### config.mk
export PLATFORM = asap7
export DESIGN_NAME = sdram_init_refresh
export DESIGN_NICKNAME = d
export VERILOG_FILES = /design/src/rtl/sdram_init_refresh.sv
export SDC_FILE = /design/constraint.sdc
export NUM_CORES = 1
export LEC_CHECK = 0
export CORE_UTILIZATION = 60
export CORNER = TC
export CTS_CLUSTER_SIZE = 25
export DETAILED_ROUTE_END_ITERATION = 16
export DONT_BUFFER_PORTS = 1
export GPL_TIMING_DRIVEN = 0
export PLACE_DENSITY = 0.82
export SYNTH_ARGS = -nofsm -noshare
export SYNTH_HDL_FRONTEND = slang
export SYNTH_SLANG_ARGS = --single-unit
### constraint.sdc
# times in ps, capacitances in fF
create_clock -name CLK -period 500 [get_ports CLK]
set_input_delay 50 -clock CLK [delete_from_list [all_inputs] [get_ports CLK]]
set_output_delay 50 -clock CLK [all_outputs]
set_load 2 [all_outputs]
### src/rtl/sdram_init_refresh.sv
// sdram_init_refresh
// SDRAM power-up and periodic-refresh sequencer. After reset it runs the
// power-up sequence (CKE wait, PRECHARGE-all, INIT_REFRESHES auto-refreshes,
// LOAD_MODE). It then counts refresh ticks into a saturating debt and serves
// that debt one AUTO_REFRESH at a time through a REQ/ACK handshake.
// Ports:
//   CLK            in   system clock, rising edge
//   RESET          in   asynchronous active-low reset
//   CLKE           out  SDRAM CKE
//   CMD[3:0]       out  {CS_n,RAS_n,CAS_n,WE_n}
//   ARAM[12:0]     out  multiplexed address bus
//   INIT_DONE      out  power-up sequence complete
//   BUSY           out  block owns the command bus
//   REFRESH_REQ    out  refresh debt pending and block idle
//   REFRESH_URGENT out  refresh debt at its saturation limit
//   REFRESH_ACK    in   one-cycle grant from the arbiter
module sdram_init_refresh #(
  parameter logic [12:0] MODE             = 13'h0022,
  parameter int          POWERUP_CYCLES   = 8192,
  parameter int          TRP              = 3,
  parameter int          TRFC             = 8,
  parameter int          TMRD             = 2,
  parameter int          INIT_REFRESHES   = 2,
  parameter int          REFRESH_INTERVAL = 390,
  parameter int          MAX_PENDING      = 7
) (
  input  logic        CLK,
  input  logic        RESET,
  output logic        CLKE,
  output logic [3:0]  CMD,
  output logic [12:0] ARAM,
  output logic        INIT_DONE,
  output logic        BUSY,
  output logic        REFRESH_REQ,
  output logic        REFRESH_URGENT,
  input  logic        REFRESH_ACK
);

  localparam logic [3:0] CMD_INHIBIT = 4'b1111;
  localparam logic [3:0] CMD_NOP     = 4'b0111;
  localparam logic [3:0] CMD_PRE     = 4'b0010;
  localparam logic [3:0] CMD_AREF    = 4'b0001;
  localparam logic [3:0] CMD_LMR     = 4'b0000;

  localparam int WAIT_A   = (TRP > TRFC) ? TRP : TRFC;
  localparam int WAIT_B   = (WAIT_A > TMRD) ? WAIT_A : TMRD;
  localparam int WAIT_MAX = (WAIT_B > POWERUP_CYCLES) ? WAIT_B : POWERUP_CYCLES;
  localparam int CNT_W    = $clog2(WAIT_MAX);
  localparam int TMR_W    = $clog2(REFRESH_INTERVAL);
  localparam int REF_W    = $clog2(INIT_REFRESHES + 1);

  localparam logic [CNT_W-1:0] PWR_LAST  = CNT_W'(POWERUP_CYCLES - 1);
  localparam logic [CNT_W-1:0] CKE_AT    = CNT_W'(POWERUP_CYCLES / 2);
  localparam logic [CNT_W-1:0] TRP_LAST  = CNT_W'(TRP - 2);
  localparam logic [CNT_W-1:0] TRFC_LAST = CNT_W'(TRFC - 2);
  localparam logic [CNT_W-1:0] TMRD_LAST = CNT_W'(TMRD - 2);
  localparam logic [TMR_W-1:0] TMR_LAST  = TMR_W'(REFRESH_INTERVAL - 1);
  localparam logic [REF_W-1:0] REF_TOTAL = REF_W'(INIT_REFRESHES);
  localparam logic [3:0]       DEBT_MAX  = 4'(MAX_PENDING);

  typedef enum logic [2:0] {
    S_PWRUP, S_PRE, S_TRP_WAIT, S_REF, S_TRFC_WAIT, S_LMR, S_TMRD_WAIT, S_IDLE
  } state_t;

  state_t             state;
  logic [CNT_W-1:0]   cnt;
  logic [TMR_W-1:0]   timer;
  logic [REF_W-1:0]   refs;
  logic [3:0]         debt;
  logic               periodic;
  logic               timer_run;
  logic               tick;
  logic               accept;

  // Saturating debt update; a simultaneous tick and grant cancel out.
  function automatic logic [3:0] debt_update(input logic [3:0] d,
                                             input logic tick_i,
                                             input logic take_i);
    logic [3:0] r;
    r = d;
    if (tick_i && !take_i && (d != DEBT_MAX)) r = d + 4'd1;
    if (take_i && !tick_i)                    r = d - 4'd1;
    return r;
  endfunction

  function automatic state_t after_refresh(input logic periodic_i,
                                           input logic [REF_W-1:0] issued);
    state_t s;
    if (periodic_i)               s = S_IDLE;
    else if (issued < REF_TOTAL)  s = S_REF;
    else                          s = S_LMR;
    return s;
  endfunction

  // The timer starts on the edge the FSM first sits in IDLE, one edge
  // before INIT_DONE itself is visible.
  assign timer_run = INIT_DONE || (state == S_IDLE);
  assign tick      = timer_run && (timer == '0);
  assign accept    = REFRESH_ACK && REFRESH_REQ && (state == S_IDLE);

  always_ff @(posedge CLK or negedge RESET) begin
    if (!RESET) begin
      state          <= S_PWRUP;
      cnt            <= '0;
      timer          <= TMR_LAST;
      refs           <= '0;
      debt           <= '0;
      periodic       <= 1'b0;
      CLKE           <= 1'b0;
      CMD            <= CMD_INHIBIT;
      ARAM           <= '0;
      INIT_DONE      <= 1'b0;
      BUSY           <= 1'b1;
      REFRESH_REQ    <= 1'b0;
      REFRESH_URGENT <= 1'b0;
    end else begin
      // Outputs reflect the state held before this edge.
      CMD            <= CMD_NOP;
      ARAM           <= '0;
      BUSY           <= (state != S_IDLE);
      INIT_DONE      <= INIT_DONE | (state == S_IDLE);
      REFRESH_REQ    <= (state == S_IDLE) && (debt != 4'd0);
      REFRESH_URGENT <= (debt == DEBT_MAX);
      debt           <= debt_update(debt, tick, accept);
      if (timer_run) timer <= (timer == '0) ? TMR_LAST : timer - 1'b1;

      case (state)
        S_PWRUP: begin
          cnt  <= cnt + 1'b1;
          CLKE <= CLKE | (cnt >= CKE_AT);
          CMD  <= (cnt >= CKE_AT) ? CMD_NOP : CMD_INHIBIT;
          if (cnt == PWR_LAST) begin
            cnt   <= '0;
            state <= S_PRE;
          end
        end
        S_PRE: begin
          CMD   <= CMD_PRE;
          ARAM  <= 13'h0400;
          cnt   <= '0;
          state <= (TRP == 1) ? S_REF : S_TRP_WAIT;
        end
        S_TRP_WAIT: begin
          cnt <= cnt + 1'b1;
          if (cnt == TRP_LAST) state <= S_REF;
        end
        S_REF: begin
          CMD <= CMD_AREF;
          cnt <= '0;
          if (!periodic) refs <= refs + 1'b1;
          state <= (TRFC == 1) ? after_refresh(periodic, refs + 1'b1) : S_TRFC_WAIT;
        end
        S_TRFC_WAIT: begin
          cnt <= cnt + 1'b1;
          if (cnt == TRFC_LAST) state <= after_refresh(periodic, refs);
        end
        S_LMR: begin
          CMD   <= CMD_LMR;
          ARAM  <= MODE;
          cnt   <= '0;
          state <= (TMRD == 1) ? S_IDLE : S_TMRD_WAIT;
        end
        S_TMRD_WAIT: begin
          cnt <= cnt + 1'b1;
          if (cnt == TMRD_LAST) state <= S_IDLE;
        end
        S_IDLE: begin
          if (accept) begin
            periodic <= 1'b1;
            state    <= S_PRE;
          end
        end
      endcase
    end
  end

endmodule

==> results.toml, run 1 <==
[outcome]
status = "completed"

[cts]
cts_root_buf = "BUFx2"
htreeDepth = 2
cts_tree = "built"
numCtsBuffers = 5
clock_latency_ps = 54
clkTransAtPathRegs_ps = 36
post-cts-setup-buffers = 0
clk_path_buf_depth = 2
clkSinkCount = 43

[placed_design]
place.port_buffers = 0
place_hpwl_um = 359
post-place-ws_ps = 157
gp_congestion = 0.500

[logic_synthesis]
ys_seq_elements = 43
syn-instance-count = 218
yosysWarnings = 1
yosysSeqAreaShare_pct = 49.3
netlist_area_um2 = 33.1
yosysUniqueCellTypes = 33
synth_area_per_cell_um2 = 0.152

[setup_path]
startpoint = "state[1]"
reg2reg_setup_slack_ps = 155
required_ps = 535
arrival_ps = 379
slowest_delay_ps = 90
crit_slowest_cell = "DFFASRHQNx1"
path_buf_inv = 2
worstPathCellList = "NOR3x2 > INVx4 > OR3x1 > AO21x2 > INVx1 > FAx1 > OR2x2 > OA22x2 > XNOR2x1"
critical_path_class = "register to register"
crit_cells = 9
reg2regPathDepth = 9
start_kind = "register"
reg2reg_to = "debt[2]"
r2r_start = "state[1]"
worst-path-max-fanout = 6
crit_path_end_kind = "register"
endpoint = "debt[2]"
critPathTopFamily = "simple AND/OR/NAND/NOR gates"

[sta]
skew_ps = 5.03
worst_slack_ps = 155
hold_viol = 0
maxSlewViolCount = 0
rsz0062_at_grt = "false"
fin_crit_sh_pct = 68.9
relSlewSlack_pct = 38.4
finalCriticalPeriod_ps = 345
worstMarginPinSlew_ps = 197
tns_ps = 0
max_freq_ghz = 2.90
setup_viol = 0

[route]
wire_per_inst_um = 1.44
drt-pass1-iter-count = 3
vias = 2011
drc = 0
drt_wl_total_um = 478
drt_iter0_drc = 41
post_drt_via_cell_ratio = 6.08
ant_nets = 0

[global_routing]
grt_busiest_layer = "M2"
grt.total_usage_pct = 7.28
grt_use_m3_pct = 14.6
grtUsagem2_pct = 15.8
grt_overflow_total = 0
grt_max_degree = 44
grt_pass1_vias = 1883
m4_usage_pct = 2.84
grt_pass1_wl_um = 829

[final_layout]
utilization_pct = 70.4
num_antenna_cells = 0
syn2layout_area_growth_pct = 14.0
multi_input_area_um2 = 14.0
num-fill-cells = 285
seqCellArea_um2 = 16.3
nets = 281
drive_above_1_share_pct = 25.3

[die]
die_h_um = 9.42
core_um2 = 53.5
initial_utilization_pct = 61.8
io_pins = 25
rows = 27
die_w_um = 9.42
die-area_um2 = 88.8

[pwr]
clkPwrFrac_pct = 16.9
p_total_mw = 0.330
pwr-share-seq_pct = 37.6
p_per_area_nw_per_um2 = 8750
leakage_nw = 26.1
switching_power_mw = 0.135
peakVddDrop_mv = 2.37
pwr-share-comb_pct = 45.5
switching_share_pct = 40.9
p_int_mw = 0.195

[min_path]
hold_depth = 3
min_path_type = "primary input to register"

[flow_run]
drv_cap = 0
[Yosys cell counts (all sizes together)]
| master | instances | area (µm²) |
|---|---|---|
| INV | 26 | 1.18 |
| OR5 | 2 | 0.233 |
| TIELO | 1 | 0.0437 |
| BUF | 17 | 1.46 |
| AND5 | 1 | 0.117 |
| AND2 | 11 | 0.962 |
| FA | 1 | 0.204 |
| TIEHI | 1 | 0.0437 |
| NAND2 | 15 | 1.31 |
| AOI21 | 6 | 0.700 |
| OA31 | 1 | 0.219 |
| XNOR2 | 12 | 1.94 |
| OA22 | 1 | 0.146 |
| NOR2 | 8 | 0.700 |
| NOR3 | 1 | 0.292 |
| AO21 | 8 | 0.714 |
| AND3 | 18 | 1.60 |
| AO33 | 1 | 0.146 |
| OAI21 | 8 | 0.933 |
| DFFASRHQN | 43 | 16.3 |
| OA21 | 5 | 0.510 |
| OR4 | 7 | 0.714 |
| OR2 | 4 | 0.350 |
| OA211 | 3 | 0.350 |
| OR3 | 6 | 0.525 |
| AND4 | 8 | 0.816 |
| AO31 | 1 | 0.233 |
| XOR2 | 2 | 0.321 |
[what timing repair did]
item                       CTS  global route
gates resized for setup      0             0
setup endpoints to repair    0             0
hold endpoints to repair    43             0
hold buffers                 1             0
[flip-flops by register name (all words and copies together) (netlist names)]
| name | cells |
|---|---|
| ARAM | 2 |
| BUSY | 1 |
| CLKE | 1 |
| CMD | 4 |
| INIT_DONE | 1 |
| REFRESH_REQ | 1 |
| REFRESH_URGENT | 1 |
| cnt | 13 |
| debt | 4 |
| periodic | 1 |
| refs | 2 |
| state | 3 |
| timer | 9 |
[logic make-up (layout without fill, tap and decap cells)]
family | count (synthesis) | count (layout) | synth area share, %
simple gates | 81 | 81 | 23.1
flops | 43 | 43 | 49.3
buf+inv | 43 | 51 | 7.98
compound gates | 34 | 34 | 11.9
xor+xnor | 14 | 14 | 6.83
other cells | 2 | 53 | 0.265
fa+ha+maj | 1 | 1 | 0.617
[cell usage in the layout, fill, tap and decap left out, types with 2 or more instances in the layout]
cell type / synthesis / routed
DFFASRHQNx1: 43 / 43
TIEHIx1: 1 / 43
INVx1: 25 / 25
BUFx2: 14 / 20
AND3x1: 16 / 16
NAND2x1: 15 / 15
AND2x2: 11 / 11
XNOR2x2: 11 / 11
TIELOx1: 1 / 10
OAI21x1: 8 / 8
NOR2x1: 8 / 8
AND4x1: 8 / 8
OR4x1: 7 / 7
AO21x1: 7 / 7
AOI21x1: 6 / 6
OR3x1: 6 / 6
OA21x2: 5 / 5
OR2x2: 4 / 4
BUFx6f: 3 / 3
OA211x2: 3 / 3
AND3x2: 2 / 2
OR5x1: 2 / 2
XOR2x2: 2 / 2
[worst min-delay path, stage by stage]
cell	delay [ps]
INVx1	6
OR3x1	20
NAND2x1	10
[power by group through the flow]
stage	registers (mW)	logic, mW	clock network [mW]
after floorplan	0.125	0.136	0
after global placement	0.127	0.147	0
after detailed placement	0.127	0.148	0
after CTS	0.124	0.151	0.0561
after global routing	0.126	0.159	0.0593
final	0.124	0.150	0.0558
[worst min path at each step]
stage	from	to
6_report	REFRESH_ACK	periodic
5_1_grt	REFRESH_ACK	periodic
4_1_cts	REFRESH_ACK	periodic
3_5_place_dp	RESET	CMD[3]
3_3_place_gp	RESET	CMD[3]
2_1_floorplan	RESET	BUSY
[final cells by class]
cell class,instances,area share (%)
well taps,54,4.18
tie cells,53,6.15
multi-input cells,130,37.3
flip-flops and latches,43,43.2
clock buffers,7,1.97
repair buffers,1,0.193
inverters,26,3.13
plain buffers,17,3.87
[routing by layer]
| metal | wire length (µm) | vias up |
|---|---|---|
| M2 | 162 | 1114 |
| M5 | 15 | 0 |
| M4 | 49 | 20 |
| M1 | - | 775 |
| M3 | 251 | 102 |
| M7 | 0 | - |
| M6 | 0 | 0 |
[metrics by stage]
| stage | hold slack [ps] | area (µm²) | cells |
|---|---|---|---|
| 6_report | 13.1 | 37.7 | 331 |
| 5_1_grt | 10.4 | 37.7 | 331 |
| 3_3_place_gp | 28.0 | 36.9 | 323 |
| 4_1_cts | 12.7 | 37.7 | 331 |
| 2_1_floorplan | 23.3 | 35.3 | 269 |
| 3_5_place_dp | 27.2 | 36.9 | 323 |
Note: power is estimated with default switching activity, not from simulation.
==> run 2: changes to the inputs <==
--- a/config.mk
+++ b/config.mk
@@ -5,6 +5,7 @@
 export SDC_FILE = /design/constraint.sdc
 export NUM_CORES = 1
 export LEC_CHECK = 0
+export ABC_AREA = 1
 export CORE_UTILIZATION = 60
 export CORNER = TC
 export CTS_CLUSTER_SIZE = 25
==> constraint.sdc (replaced) <==
# times in ps, capacitances in fF
create_clock -name CLK -period 335 [get_ports CLK]
set_input_delay 33.5 -clock CLK [delete_from_list [all_inputs] [get_ports CLK]]
set_output_delay 33.5 -clock CLK [all_outputs]
set_load 2 [all_outputs]
==> results.toml, run 2 <==
[cts]
clock_latency_ps = 57
clkSinkCount = 43
cts_root_buf = "BUFx2"
htreeDepth = 2
clkTransAtPathRegs_ps = 43
numCtsBuffers = 5
clk_path_buf_depth = 2
cts_tree = "built"

[placed_design]
place.port_buffers = 0
place_hpwl_um = 397
dpl_cell_area_um2 = 40.5
gp_congestion = 0.534
dp_cells = 373

[setup_path]
slowest_delay_ps = 76
required_ps = 374
worstPathCellList = "INVx3 > AND2x4 > BUFx6f > AND2x2 > OAI21x1 > INVx2 > FAx1 > INVx1 > OAI21x1 > NAND2x1 > XOR2x1"
reg2reg_setup_slack_ps = 13
reg2regPathDepth = 11
crit_slowest_cell = "DFFASRHQNx1"
arrival_ps = 361
crit_top_cell = "OAI21x1"
critical_path_class = "register to register"
start_kind = "register"
crit_path_end_kind = "register"
worst-path-max-fanout = 10

[final_layout]
seqCellArea_um2 = 16.3
nets = 339
final_cell_mix = "INVx1, DFFASRHQNx1, TIEHIx1, NAND2x1"
multi_input_area_um2 = 16.6
utilization_pct = 71.8
largest_reg_flops = 13
top_regs = "cnt: 13 flops, timer: 9 flops"
num-fill-cells = 337
num_antenna_cells = 0
syn2layout_area_growth_pct = 15.2
stdcell_count = 392
final_common_cell = "INVx1"
stdcell_area_um2 = 42.2
top_register = "cnt"
drive_above_1_share_pct = 19.6

[logic_synthesis]
synth_flop_cell = "DFFASRHQNx1"
netlist_area_um2 = 36.6
synth_compound_area_share_pct = 11.1
synthSimpleGateAreaFrac_pct = 29.2
synth-xor-area-share_pct = 4.50
synthAdderAreaFrac_pct = 0.557
ys_seq_elements = 43
synth_area_leader_cell = "DFFASRHQNx1"
synth_comb_area_leader = "simple AND/OR/NAND/NOR gates"
synth.most_common_cell = "INVx1"
synth_area_leaders = "DFFASRHQNx1, NAND2x1, INVx1"
synth_top_area_share_pct = 44.5
synth_area_per_cell_um2 = 0.138
synth-async-reset-ratio_pct = 100
yosysSeqAreaShare_pct = 44.5
syn-instance-count = 266
yosysUniqueCellTypes = 30
yosysWarnings = 1
synth_commonest_cells = "INVx1, DFFASRHQNx1, NAND2x1"

[global_routing]
grt.total_usage_pct = 7.30
grt_pass1_vias = 2040
grt_max_degree = 44
grt_pass1_wl_um = 919
grt_overflow_total = 0

[route]
post_drt_via_cell_ratio = 5.75
route.m4.wl_um = 48
wire_per_inst_um = 1.39
wl_m2_um = 213
vias = 2254
drt_iter0_drc = 45
ant_nets = 0
drc = 0
wl_m3_um = 270
drt-pass1-iter-count = 2
drt_wl_total_um = 544

[sta]
maxSlewViolCount = 0
finalCriticalPeriod_ps = 322
hold_viol = 0
worstMarginPinSlew_ps = 226
setup_viol = 0
skew_ps = 6.63
relSlewSlack_pct = 29.2
tns_ps = 0
fin_crit_sh_pct = 96.1
worst_hold_slack_ps = 0.654
max_freq_ghz = 3.11

[pwr]
peakVddDrop_mv = 3.60
switching_share_pct = 42.7
pwr-share-seq_pct = 33.8
p_per_area_nw_per_um2 = 13200
switching_power_mw = 0.237
clkPwrFrac_pct = 14.9
pwr-share-comb_pct = 51.3
leakage_nw = 29.2
p_int_mw = 0.318

[die]
rows = 28
die_w_um = 9.81
die_h_um = 9.81
core_um2 = 58.8
initial_utilization_pct = 62.3
die-area_um2 = 96.3
io_pins = 25

[outcome]
status = "completed"

[flow_run]
drv_cap = 0

[min_path]
min_path_type = "primary input to asynchronous set/reset pin"
run 2: cell type report:
class,instances,share of cell area [%]
Clock buffer,6,1.35
Tie cell,53,5.49
Timing Repair Buffer,11,2.21
Tap cell,56,3.87
Multi-Input combinational cell,156,39.4
Sequential cell,43,38.6
Inverter,47,5.01
Clock inverter,2,0.415
Buffer,18,3.59
run 2: path summary, 6_finish.rpt:
check                                  from        to
max in group asynchronous             RESET      BUSY
worst max register to register     state[2]   debt[2]
min in group CLK                REFRESH_ACK  periodic
worst min-delay path                  RESET    cnt[8]
worst min register to register      debt[2]   debt[2]
worst max-delay path               state[2]   debt[2]
run 2: power groups by stage:
stage | clock (mW) | combinational [mW] | sequential (mW)
finish | 0.0827 | 0.285 | 0.188
CTS | 0.0844 | 0.269 | 0.188
global placement | 0 | 0.253 | 0.195
global route | 0.0876 | 0.298 | 0.190
floorplan | 0 | 0.236 | 0.194
detailed placement | 0 | 0.256 | 0.196
run 2: cells by family after synthesis:
| logic type | count (synthesis) |
|---|---|
| AOI/OAI and AO/OA | 38 |
| xor gates and xnor gates | 10 |
| adders and majority gates | 1 |
| buffers and inverters | 65 |
| DFF | 43 |
| other | 2 |
| and+or+nand+nor | 107 |
run 2: critical path, delay by kind of cell, from the launching register on:
kind / cells / cell delay [ps]
XOR/XNOR: 1 / 22
adder cells (fa/ha/maj): 1 / 23
buffers and inverters: 4 / 83
AND/OR/NAND/NOR: 3 / 67
AO/OA/AOI/OAI: 2 / 30
flip-flops: 1 / 76
run 2: what timing repair did:
action	CTS	global route
pin swaps	1	0
hold endpoints to repair	44	0
endpoints found under the setup margin	2	2
hold buffers	2	0
gates cloned	0	0
setup buffers	3	6
gates resized for setup	1	0
run 2: routing by layer:
layer	vias to the layer above	part of all wire, %	track usage, %
M1	884	-	-
M2	1235	39	16.9
M3	113	50	14.4
M4	22	8.8	2.43
M5	0	2.4	1.92
M6	0	0	0
M7	-	0	0
run 2: per-stage QoR:
step	setup slack, ps	power [mW]
floorplan	1.87	0.429
global placement	-14.6	0.449
detailed placement	-17.5	0.452
CTS	2.01	0.541
global route	-0.0742	0.576
finish	13.0	0.555
==> run 3: changes to the inputs <==
--- a/config.mk
+++ b/config.mk
@@ -12,6 +12,7 @@
 export DETAILED_ROUTE_END_ITERATION = 16
 export DONT_BUFFER_PORTS = 1
 export GPL_TIMING_DRIVEN = 0
+export MAX_ROUTING_LAYER = M5
 export PLACE_DENSITY = 0.82
 export SYNTH_ARGS = -nofsm -noshare
 export SYNTH_HDL_FRONTEND = slang
==> results.toml, run 3 (synthesized netlist as in run 2, its figures left out) <==
[final_layout]
top_regs = "cnt: 13 flops, timer: 9 flops"
drive_above_1_share_pct = 19.6
syn2layout_area_growth_pct = 15.2
top_register = "cnt"
num_antenna_cells = 0
final_common_cell = "INVx1"
final_cell_mix = "INVx1, DFFASRHQNx1, TIEHIx1, NAND2x1"
num-fill-cells = 337
nets = 339
largest_reg_flops = 13
utilization_pct = 71.8

[pwr]
p_per_area_nw_per_um2 = 13200
peakVddDrop_mv = 3.61
p_total_mw = 0.556
leakage_nw = 29.2

[setup_path]
worst-path-max-fanout = 10
path_buf_inv = 4
critPathTopFamily = "buffers and inverters"
reg2reg_setup_slack_ps = 11
worstPathCellList = "INVx3 > AND2x4 > BUFx6f > AND2x2 > OAI21x1 > INVx2 > FAx1 > INVx1 > OAI21x1 > NAND2x1 > XOR2x1"
start_kind = "register"
arrival_ps = 362
crit_path_end_kind = "register"
crit_slowest_cell = "DFFASRHQNx1"
crit_top_cell = "OAI21x1"
critical_path_class = "register to register"
required_ps = 374
slowest_delay_ps = 76

[sta]
finalCriticalPeriod_ps = 324
skew_ps = 6.67
setup_viol = 0
maxSlewViolCount = 0
worst_hold_slack_ps = 10.5
worst_slack_ps = 11.3
hold_viol = 0
relSlewSlack_pct = 35.7
fin_crit_sh_pct = 96.6
max_freq_ghz = 3.09
worstMarginPinSlew_ps = 206

[flow_run]
drv_cap = 0

[global_routing]
grt_max_degree = 44
grt.total_usage_pct = 9.50
grt_pass1_wl_um = 920
grt_overflow_total = 0
grt_pass1_vias = 2040

[route]
ant_nets = 0
drc = 0
vias = 2240
drt_wl_total_um = 545
drt-pass1-iter-count = 3
drt_iter0_drc = 57
wire_per_inst_um = 1.39
post_drt_via_cell_ratio = 5.71

[min_path]
min_path_type = "primary input to asynchronous set/reset pin"

[die]
die_h_um = 9.81
initial_utilization_pct = 62.3
die-area_um2 = 96.3
rows = 28
core_um2 = 58.8
io_pins = 25
die_w_um = 9.81

[cts]
clkSinkCount = 43
cts_tree = "built"
clkTransAtPathRegs_ps = 43
clock_latency_ps = 57
htreeDepth = 2
clk_path_buf_depth = 2
cts_root_buf = "BUFx2"
numCtsBuffers = 5

[placed_design]
gp_congestion = 0.574
place_hpwl_um = 397
post-place-ws_ps = -17.6
place.port_buffers = 0

[outcome]
status = "completed"
==> run 3: cell counts in the layout (fill, tap and decap cells not counted) <==
Identical to the previous run, type by type.
==> run 3: worst paths after layout <==
| path | startpoint | to | cells after the start |
|---|---|---|---|
| max in group asynchronous | RESET | timer[8] | 1 |
| hold reg to reg | debt[2] | debt[2] | 1 |
| min in group CLK | REFRESH_ACK | periodic | 3 |
| hold / removal | RESET | cnt[8] | 1 |
| setup / recovery | state[2] | debt[2] | 11 |
| setup reg to reg | state[2] | debt[2] | 11 |
==> run 3: per-stage QoR <==
step	cells	instance area, µm²	TNS, ps
after detailed placement	373	40.5	-21.6
after global routing	392	42.2	-0.0742
final	392	42.2	0
after floorplan	317	38.9	0
after CTS	386	41.7	0
after global placement	373	40.5	-15.2
==> run 3: area by class of cell <==
type	instances	area [µm²]	share of cell area [%]
Multi-Input combinational cell	156	16.6	39.4
Sequential cell	43	16.3	38.6
Tie cell	53	2.32	5.49
Inverter	47	2.11	5.01
Tap cell	56	1.63	3.87
Buffer	18	1.52	3.59
Timing Repair Buffer	11	0.933	2.21
Clock buffer	6	0.569	1.35
Clock inverter	2	0.175	0.415
==> run 3: worst reg2reg max path, stage delays in order (launching register included) <==
cell and delay, ps:
DFFASRHQNx1 76, INVx3 28, AND2x4 27, BUFx6f 22, AND2x2 26, OAI21x1 16, INVx2 15, FAx1 24
INVx1 19, OAI21x1 14, NAND2x1 16, XOR2x1 22
==> run 3: report_power, final <==
part | switching [mW] | internal, mW | leakage [nW]
clock | 0.0521 | 0.0309 | 0.853
combinational | 0.168 | 0.117 | 21.2
sequential | 0.0177 | 0.170 | 7.19
total | 0.238 | 0.318 | 29.2
==> run 3: per-layer routing <==
layer	vias up	wire [µm]	global-route usage (%)
M7	-	0	-
M6	0	0	-
M5	0	13	1.88
M4	21	47	2.26
M3	121	271	14.4
M2	1214	213	17.0
M1	884	-	-
==> run 3: what timing repair did <==
item	CTS	global route
hold buffers	2	0
pin swaps	1	0
setup endpoints to repair	2	2
gates resized for setup	1	0
hold endpoints to repair	44	0
setup buffers	3	6
